===== config.mk =====
export PLATFORM = ihp-sg13g2
export DESIGN_NAME = argmax_stream_classifier
export DESIGN_NICKNAME = d
export VERILOG_FILES = /design/src/rtl/argmax_stream_classifier.sv
export SDC_FILE = /design/constraint.sdc
export NUM_CORES = 1
export LEC_CHECK = 0
export ABC_CLOCK_PERIOD_IN_PS = 3600
export BUFFER_PORTS_ARGS = -buffer_cell sg13g2_buf_2
export CAP_MARGIN = 20
export CELL_PAD_IN_SITES_DETAIL_PLACEMENT = 1
export CELL_PAD_IN_SITES_GLOBAL_PLACEMENT = 1
export CORE_ASPECT_RATIO = 0.9
export CORE_MARGIN = 25
export CORE_UTILIZATION = 45
export DETAILED_ROUTE_END_ITERATION = 8
export GPL_TIMING_DRIVEN = 0
export MAX_ROUTING_LAYER = Metal4
export PLACE_DENSITY = 0.88
export SYNTH_ARGS = -nofsm -noshare
export SYNTH_HDL_FRONTEND = slang
export SYNTH_SLANG_ARGS = --single-unit

===== constraint.sdc =====
create_clock -name clk -period 3.6 [get_ports clk]
set_input_delay 0.72 -clock clk [delete_from_list [all_inputs] [get_ports clk]]
set_output_delay 0.72 -clock clk [all_outputs]
set_load 0.03 [all_outputs]

===== src/rtl/argmax_stream_classifier.sv =====
// Streaming argmax over NUM_CLASS signed scores per frame: one score per beat in,
// one registered result (index, top, runner-up, margin) per frame out.
//
// state     | meaning
// S_COLLECT | no result pending; idx counts accepted beats
// S_HOLD    | result pending on valid_out; input stalls while out_ready is low
module argmax_stream_classifier #(
   parameter int INPUT_BITS = 12,
   parameter int NUM_CLASS  = 10,
   parameter int CLASS_BITS = 4
) (
   input  logic                         clk,
   input  logic                         rst,
   input  logic                         valid_in,
   output logic                         in_ready,
   input  logic signed [INPUT_BITS-1:0] data_in,
   input  logic                         out_ready,
   output logic                         valid_out,
   output logic [CLASS_BITS-1:0]        class_decision,
   output logic signed [INPUT_BITS-1:0] max_value,
   output logic signed [INPUT_BITS-1:0] second_value,
   output logic [INPUT_BITS:0]          margin
);

   typedef enum logic {S_COLLECT, S_HOLD} state_e;

   localparam logic [CLASS_BITS-1:0]        LAST_IDX = CLASS_BITS'(NUM_CLASS - 1);
   localparam logic signed [INPUT_BITS-1:0] MIN_VAL  = {1'b1, {(INPUT_BITS-1){1'b0}}};

   state_e                         state_q;
   logic [CLASS_BITS-1:0]          idx_q;
   logic signed [INPUT_BITS-1:0]   best_q, second_q;
   logic [CLASS_BITS-1:0]          best_idx_q;
   logic signed [INPUT_BITS-1:0]   best_d, second_d;
   logic [CLASS_BITS-1:0]          best_idx_d;
   logic [INPUT_BITS:0]            margin_d;
   logic [CLASS_BITS-1:0]          class_q;
   logic signed [INPUT_BITS-1:0]   max_q, sec_q;
   logic [INPUT_BITS:0]            margin_q;
   logic                           accept, take, last;

   assign valid_out      = (state_q == S_HOLD);
   assign in_ready       = !valid_out || out_ready;
   assign accept         = valid_in && in_ready;
   assign take           = valid_out && out_ready;
   assign last           = (idx_q == LAST_IDX);
   assign class_decision = class_q;
   assign max_value      = max_q;
   assign second_value   = sec_q;
   assign margin         = margin_q;

   // Strict '>' keeps the earliest index on ties; the equal later score drops to second.
   always_comb begin
      best_d     = best_q;
      second_d   = second_q;
      best_idx_d = best_idx_q;
      if (idx_q == '0) begin
         best_d     = data_in;
         second_d   = MIN_VAL;
         best_idx_d = '0;
      end else if (data_in > best_q) begin
         second_d   = best_q;
         best_d     = data_in;
         best_idx_d = idx_q;
      end else if (data_in > second_q) begin
         second_d   = data_in;
      end
      margin_d = {best_d[INPUT_BITS-1], best_d} - {second_d[INPUT_BITS-1], second_d};
   end

   always_ff @(posedge clk) begin
      if (rst) begin
         state_q    <= S_COLLECT;
         idx_q      <= '0;
         best_q     <= '0;
         second_q   <= '0;
         best_idx_q <= '0;
         class_q    <= '0;
         max_q      <= '0;
         sec_q      <= '0;
         margin_q   <= '0;
      end else begin
         if (accept) begin
            idx_q      <= last ? '0 : idx_q + CLASS_BITS'(1);
            best_q     <= best_d;
            second_q   <= second_d;
            best_idx_q <= best_idx_d;
            if (last) begin
               class_q  <= best_idx_d;
               max_q    <= best_d;
               sec_q    <= second_d;
               margin_q <= margin_d;
            end
         end
         case (state_q)
            S_COLLECT: if (accept && last) state_q <= S_HOLD;
            S_HOLD:    if (take && !(accept && last)) state_q <= S_COLLECT;
            default:   state_q <= S_COLLECT;
         endcase
      end
   end

endmodule

==> Word-level counts from Yosys, hierarchy flattened <==
Index checks and enable logic that the tools add are counted.
W data, S select, Z words.
{ "op_classes": {"eq_ne": 1, "order_cmp": 2, "reduce_logical": 9, "add_sub_neg": 2, "mux": 11, "bitwise_logic": 1} }
{ "op_table": {"columns": ["op", "count"], "rows": [
  ["$mux W12", 5],
  ["$gt A12 B12 Y1", 2],
  ["$sub A12 B12 Y13", 1],
  ["$mux W4", 3],
  ["$add A4 B1 Y4 const B", 1],
  ["$eq A4 B4 Y1 const B", 1],
  ["$logic_and A1 B1 Y1", 4],
  ["$logic_not A4 Y1", 1],
  ["$logic_not A1 Y1", 2],
  ["$mux W1", 2],
  ["$pmux W1 S2", 1],
  ["$reduce_and A2 Y1", 1],
  ["$logic_or A1 B1 Y1", 1],
  ["$not A1 Y1", 1]
]} }
{ "word_totals": {"out_inout_bits": 43, "regBits": 74} }

==> Logic depth before layout (Yosys ltp) <==
Gate-level depths: netlist (run 1).
{ "logic_depth": {"ltp_word": 8, "depth_mapped": 20} }

==> Worst setup path after synthesis (run 1) <==
Ideal clock, no wire load.
{ "synth_timing": {"path_kind": "input to register", "start": "input data_in[5]", "end": "register margin_q[11] (netlist: margin[11])", "slack_ns": 0.647, "arrival_time_ns": 2.827, "path_buffers": 4, "path_stages": 18, "t_required_ns": 3.474, "cell_sequence": "buf_8 xnor2_1 and4_1 and2_1 a221oi_1 buf_4 and2_1 buf_4 mux2_1 a221oi_1 a221oi_1 o21ai_1 nand3_1 buf_4 o21ai_1 nand3_1 mux2_1 o21ai_1"} }
{ "synth_via": {"elab_chain_cells": 5} }
{ "synth_lines": {"columns": ["element", "line", "text"], "rows": [
  ["start, declared", "16", "input logic signed [INPUT_BITS-1:0] data_in,"],
  ["$gt A12 B12 Y1", "65", "end else if (data_in > second_q) begin"],
  ["$mux W12", "65", null],
  ["$mux W12", "61", "end else if (data_in > best_q) begin"],
  ["$mux W12", "57", "if (idx_q == '0) begin"],
  ["$sub A12 B12 Y13 (*)", "68", "margin_d = {best_d[INPUT_BITS-1], best_d} - {second_d[INPUT_BITS-1], second_d};"],
  ["end signal, assigned", "92", "margin_q <= margin_d;"],
  ["end, declared", "39", "logic [INPUT_BITS:0] margin_q;"]
]} }
Mark *: on every way between the ends. The rest lies on a longest branch, timed or not.
A chain may end at the register's enable or synchronous reset.

==> Worst setup path after layout (run 1) <==
{ "layout_timing": {"start": "input data_in[2]", "end": "register margin_q[12] (netlist: margin[12])"} }
The elaborated chain is that of the path after synthesis.

==> results of run 1 <==
## report_power, final
| part | internal [uW] | switching (uW) |
|---|---|---|
| clock | 670 | 286 |
| sequential | 1140 | 10.3 |
| combinational | 170 | 268 |
## stage by stage
stage / setup slack, ns / TNS [ns]
floorplan: 0.647 / 0
global placement: 0.144 / 0
detailed placement: -0.481 / -1.65
CTS: 0.0399 / 0
global route: -0.00237 / -0.00237
finish: 0.172 / 0
## cell type report
class                      count  area [sq um]
fill                        1500          9070
multi-input combinational    532          5120
sequential                    74          3630
timing repair buffer          95           826
clock buffer                  17           749
buffer                        67           713
tie                           74           537
inverter                      17          92.5
clock inverter                 6          32.7
## worst register-to-register path, stage by stage (launching register included)
cell	delay, ns
dfrbpq_1	0.17
buf_2	0.07
buf_1	0.18
nor2b_1	0.10
or4_1	0.24
nor4_2	0.13
a221oi_1	0.13
buf_4	0.13
nor2_2	0.07
buf_8	0.08
buf_1	0.19
a221oi_1	0.14
a221oi_1	0.16
buf_2	0.13
a221oi_1	0.09
buf_4	0.11
o21ai_1	0.19
nand3_1	0.14
buf_4	0.12
o21ai_1	0.05
nand3_1	0.09
buf_4	0.10
o21ai_1	0.09
a221oi_1	0.09
## cell usage after synthesis
master | instances | area (sq um)
buf_1 | 38 | 276
nand2_1 | 83 | 602
nor2b_1 | 22 | 200
nand3b_1 | 3 | 38.1
dfrbpq_1 | 74 | 3630
nor2_1 | 100 | 726
buf_2 | 9 | 81.6
a22oi_1 | 5 | 54.2
nor3_1 | 32 | 290
nand2b_1 | 35 | 318
o21ai_1 | 40 | 363
nand3_1 | 9 | 81.6
nand4_1 | 12 | 131
and4_1 | 4 | 58.1
a21oi_1 | 80 | 726
buf_8 | 7 | 165
mux2_1 | 20 | 363
nor2_2 | 1 | 10.9
or3_1 | 4 | 50.8
inv_1 | 17 | 92.5
or2_1 | 3 | 27.2
xnor2_1 | 18 | 261
nor4_2 | 1 | 21.8
or4_1 | 3 | 43.5
a221oi_1 | 16 | 232
buf_4 | 13 | 189
a21o_1 | 5 | 63.5
nor2b_2 | 4 | 50.8
xor2_1 | 6 | 87.1
tiehi | 1 | 7.26
and3_1 | 9 | 114
nand2b_2 | 2 | 29.0
and2_1 | 8 | 72.6
nor3_2 | 2 | 32.7
nor4_1 | 5 | 54.4
## layer usage
layer / global-route usage [%] / routed length (um) / up-vias
Metal5: - / 0 / -
Metal2: 24.2 / 14100 / 2628
Metal1: - / - / 2704
Metal4: 0.490 / 1570 / 0
Metal3: 14.8 / 11700 / 221
## sequential cells by signal, summed over array words and instances (netlist names)
name,flops
valid_out,1
margin,13
second_q,12
idx_q,4
class_decision,4
max_value,12
best_q,12
second_value,12
best_idx_q,4
## timing repair
item / in CTS / in global routing
endpoints found under the setup margin: 2 / 4
gates cloned: 0 / 0
resized for setup: 2 / 10
setup buffers: 2 / 4
pin swaps: 2 / 4
## cells by family (layout without fill, tap and decap cells)
| group | after synthesis | after routing | synth area share [%] |
|---|---|---|---|
| muxes | 20 | 20 | 3.80 |
| buffers and inverters | 84 | 202 | 8.43 |
| DFF | 74 | 74 | 38.0 |
| and+or+nand+nor | 342 | 342 | 30.9 |
| AOI/OAI and AO/OA | 146 | 146 | 15.1 |
| other | 1 | 74 | 0.0761 |
| xor gates and xnor gates | 24 | 24 | 3.65 |
## worst max path at each step
stage	from	to	slack, ns	cells after the start
CTS	data_in[3]	margin[12]$_SDFFE_PP0P_	0.04	23
detailed placement	data_in[3]	margin[12]$_SDFFE_PP0P_	-0.48	22
finish	data_in[2]	margin[12]$_SDFFE_PP0P_	0.17	24
floorplan	data_in[5]	margin[11]$_SDFFE_PP0P_	0.65	18
global placement	data_in[10]	margin[12]$_SDFFE_PP0P_	0.14	18
global route	data_in[3]	margin[12]$_SDFFE_PP0P_	-0.002	22
==> impl_metrics.tcl, run 1 <==
set metrics [dict create \
    taps 0 \
    drv_fanout 1 \
    grt_pass1_wl_mm 41.9 \
    cp.required_ns 3.76 \
    clock-sinks 74 \
    syn_area_per_cell_sq_um 13.8 \
    drt-initial-drc-count 454 \
    reg2reg_to "margin[12]$_SDFFE_PP0P_" \
    cp_max_fo 8 \
    ys_seq_area_share_pct 38.0 \
    n_antenna_cell 0 \
    clockBufferDepth 2 \
    leakagePower_uw 0.535 \
    path_cells "buf_2 -> buf_4 -> buf_1 -> nand2b_1 -> nand4_1 -> nor3_1 -> a221oi_1 -> buf_4 -> and2_1 -> buf_4 -> buf_2 -> o21ai_1 -> and4_1 -> and4_1 -> a221oi_1 -> buf_4 -> o21ai_1 -> nand3_1 -> buf_4 -> o21ai_1 -> nand3_1 -> buf_4 -> o21ai_1 -> a221oi_1" \
    die_x_um 203 \
    htree_levels 4 \
    maxCapViolations 0 \
    nets 894 \
    setup_viol 0 \
    violations "max-fanout violations" \
    r2r_slack_ns 0.45 \
    drc 0 \
    ys.warnings.count 1 \
    p_per_area_mw_per_mm2 217 \
    holdPathEnd "second_value[4]$_SDFFE_PP0P_" \
    relSlewSlack_pct 77.6 \
    wl_per_cell_um 31.0 \
    most-common-layout-cells "100 x nor2_1, 82 x nand2_1, 80 x a21oi_1" \
    start_util_pct 45.9 \
    layout_commonest_cell "nor2_1" \
    wl_mm 27.3 \
    die_h_um 188 \
    clock.fmax_mhz 292 \
    totalPowerFinal_uw 2540 \
    gp_congestion 0.621 \
    start_kind "input pin" \
    rows 36 \
    tightest_slew_ns 0.563 \
    utilization_pct 56.3 \
    r2r_cells 23 \
    cts-root-buf "buf_8" \
    finClkSkew_ns 0.0198 \
    netlist_instances 691 \
    whs_path_depth 2 \
    first_pass_iters 5 \
    whs_ns 0.296 \
    final_area_sq_mm 0.0117 \
    postPlaceCellArea_sq_mm 0.0108 \
    rr_startpoint "best_q[3]$_SDFFE_PP0P_" \
    ctsHoldBuffers 0 \
    post-dp-hpwl_mm 21.9 \
    slew_viol_final 0 \
    min_period_over_period_pct 95.2 \
    final_cells 882 \
    vdd_drop_max_uv 6560 \
    dp_cells 853 \
    clk_pin_slew_worst_paths_ns 0.03 \
    syn_to_final_growth_pct 22.7 \
    viasPerCell 6.30 \
    holdCritPathClass "reg2reg" \
    path_class "in2reg" \
    grt.total_usage_pct 13.3 \
    grt_max_degree 17 \
    outcome "complete, but fails checks" \
    path_delay_family "simple AND/OR/NAND/NOR gates" \
    numCtsBuffers 17 \
    ios 59 \
    end_kind "flop" \
    critical_path.slowest_cell "and4_1" \
    grt.overflow.total 0 \
    num_vias 5553 \
    core_sq_mm 0.0208 \
    grt_pass1_vias 5691 \
    syn_area_sq_mm 0.00954 \
    ys_ff_latch 74 \
    port_buffers 49 \
    holdCritStartpoint "second_value[4]$_SDFFE_PP0P_" \
    clk_latency_ns 0.31 \
    cts_tree "done" \
    cp.arrival_ns 3.59 \
    synth_cell_type_count 35 \
    slowest_delay_ns 0.23 \
    path_buf_inv 9 \
    fp.dieArea_sq_mm 0.0383 \
    antenna_found_initial 0 \
    period_minus_slack_ns 3.43 \
    hold_viol_final 0 \
    drive_gt1_share_pct 13.7 \
    antenna_left 0 \
    path_common_cell "buf_4" \
]
Note: power is estimated with default switching activity, not from simulation.
==> run 2: changes to the inputs <==
Settings changed: CORE_ASPECT_RATIO 0.9 to 1.2, CORE_MARGIN 25 to 30.
==> run 2 against run 1 <==
Effect of this change:
- the flow still finishes with violations (max-fanout violations)
- critical path depth shrank 1
- total power grew 0.12%
- sequential power is essentially flat
- combinational power is essentially flat
- largest power group unchanged
==> impl_metrics.tcl, run 2 (same netlist as run 1, synthesis figures left out) <==
set metrics [dict create \
    hold_viol_final 0 \
    min_period_over_period_pct 97.0 \
    utilization_pct 55.4 \
    violations "max-fanout violations" \
    gp_congestion 0.676 \
    start_kind "input pin" \
    cts-root-buf "buf_8" \
    place_ws_ns -0.315 \
    syn_to_final_growth_pct 22.3 \
    vdd_drop_max_uv 2890 \
    finClkSkew_ns 0.00675 \
    pwr-share-comb_pct 17.1 \
    grt.total_usage_pct 12.5 \
    drc 0 \
    setup_viol 0 \
    sequentialPowerShare_pct 45.1 \
    holdCritPathClass "reg2reg" \
    drive_gt1_share_pct 13.4 \
    end_kind "flop" \
    die_h_um 219 \
    viasPerCell 6.43 \
    fp.dieArea_sq_mm 0.0423 \
    drv_fanout 1 \
    cp_max_fo 8 \
    outcome "complete, but fails checks" \
    n_antenna_cell 0 \
    slew_viol_final 0 \
    port_buffers 49 \
    nets 893 \
    period_minus_slack_ns 3.49 \
    clockBufferDepth 2 \
    taps 0 \
    start_util_pct 45.4 \
    grt_max_degree 17 \
    path_class "in2reg" \
    grt.overflow.total 0 \
    layout_commonest_cell "nor2_1" \
    postPlaceCellArea_sq_mm 0.0108 \
    num_vias 5669 \
    whs_path_depth 2 \
    cp.arrival_ns 3.65 \
    first_pass_iters 4 \
    tightest_slew_ns 0.504 \
    setup_tns_ns 0 \
    fillCellCount 1536 \
    r2r_cells 22 \
    r2r_slack_ns 0.36 \
    core_sq_mm 0.0210 \
    clkPwrFrac_pct 37.8 \
    rsz0062_at_grt "false" \
    cp.required_ns 3.76 \
    clock-sinks 74 \
    relSlewSlack_pct 79.9 \
    rows 42 \
    grt_pass1_wl_mm 42.7 \
    final_area_sq_mm 0.0117 \
    most-common-layout-cells "100 x nor2_1, 82 x nand2_1, 80 x a21oi_1" \
    numCtsBuffers 17 \
    swShare_pct 22.6 \
    ios 59 \
    wl_per_cell_um 32.1 \
    totalPowerFinal_uw 2550 \
    fin_ws_ns 0.108 \
    post-dp-hpwl_mm 22.6 \
    grt_pass1_vias 5710 \
    antenna_found_initial 0 \
    maxCapViolations 0 \
    clock.fmax_mhz 286 \
    drt-initial-drc-count 376 \
    p_int_uw 1970 \
    p_per_area_mw_per_mm2 218 \
    htree_levels 4 \
    die_x_um 193 \
    antenna_left 0 \
    leakagePower_uw 0.550 \
    power.net_switching_uw 574 \
    wl_mm 28.3 \
    largest_register_ffs 13 \
    clk_latency_ns 0.30 \
    clk_pin_slew_worst_paths_ns 0.03 \
    cts_tree "done" \
]
==> run 2: changes by cell type in the layout (fill, tap and decap cells not counted) <==
cell   before  now
buf_4      15   13
buf_1      71   73
buf_8       9    8
==> run 2: critical path, stage by stage <==
cell	delay [ns]
buf_2	0.08
buf_2	0.11
buf_2	0.15
nor2b_1	0.05
or4_1	0.21
nor4_2	0.12
a21oi_1	0.14
o21ai_1	0.13
buf_2	0.16
buf_2	0.16
buf_8	0.11
buf_1	0.19
a221oi_1	0.11
buf_1	0.16
nand2b_1	0.16
and3_1	0.12
o21ai_1	0.09
nand3_1	0.13
buf_4	0.12
o21ai_1	0.04
nand3_1	0.15
o21ai_1	0.13
a221oi_1	0.09
==> run 2: worst paths after layout <==
kind	from	endpoint
max reg2reg	best_q[3]$_SDFFE_PP0P_	margin[12]$_SDFFE_PP0P_
min reg2reg	margin[5]$_SDFFE_PP0P_	margin[5]$_SDFFE_PP0P_
max	data_in[3]	margin[12]$_SDFFE_PP0P_
min	margin[5]$_SDFFE_PP0P_	margin[5]$_SDFFE_PP0P_
==> run 2: routing by layer <==
layer / vias up / routed length [um] / GRT usage, %
Metal1: 2700 / - / -
Metal2: 2652 / 14600 / 23.5
Metal3: 317 / 11100 / 12.8
Metal4: 0 / 2510 / 1.05
Metal5: - / 0 / -
==> run 2: layout make-up <==
type,count,area [sq um],area share (%)
tie,74,537,4.61
multi-input combinational,532,5120,43.9
clock buffer,17,749,6.43
buffer,67,711,6.10
clock inverter,6,32.7,0.280
inverter,17,92.5,0.794
sequential,74,3630,31.1
timing repair buffer,94,789,6.77
==> run 2: stage by stage <==
stage / cells / hold WS [ns]
finish: 881 / 0.299
global route: 881 / 0.314
CTS: 877 / 0.296
detailed placement: 853 / 0.289
global placement: 813 / 0.287
floorplan: 764 / 0.278
==> run 2: power groups by stage <==
stage | combinational, uW | sequential, uW | clock, uW
3_5_place_dp | 410 | 1160 | 0
5_1_grt | 468 | 1150 | 1010
3_3_place_gp | 375 | 1160 | 0
2_1_floorplan | 291 | 1150 | 0
6_report | 436 | 1150 | 962
4_1_cts | 417 | 1150 | 972
==> run 2: timing repair <==
item | CTS | global route
pin swaps | 1 | 5
resized for setup | 2 | 11
endpoints found under the setup margin | 2 | 5
hold buffers | 0 | 0
setup buffers | 1 | 4
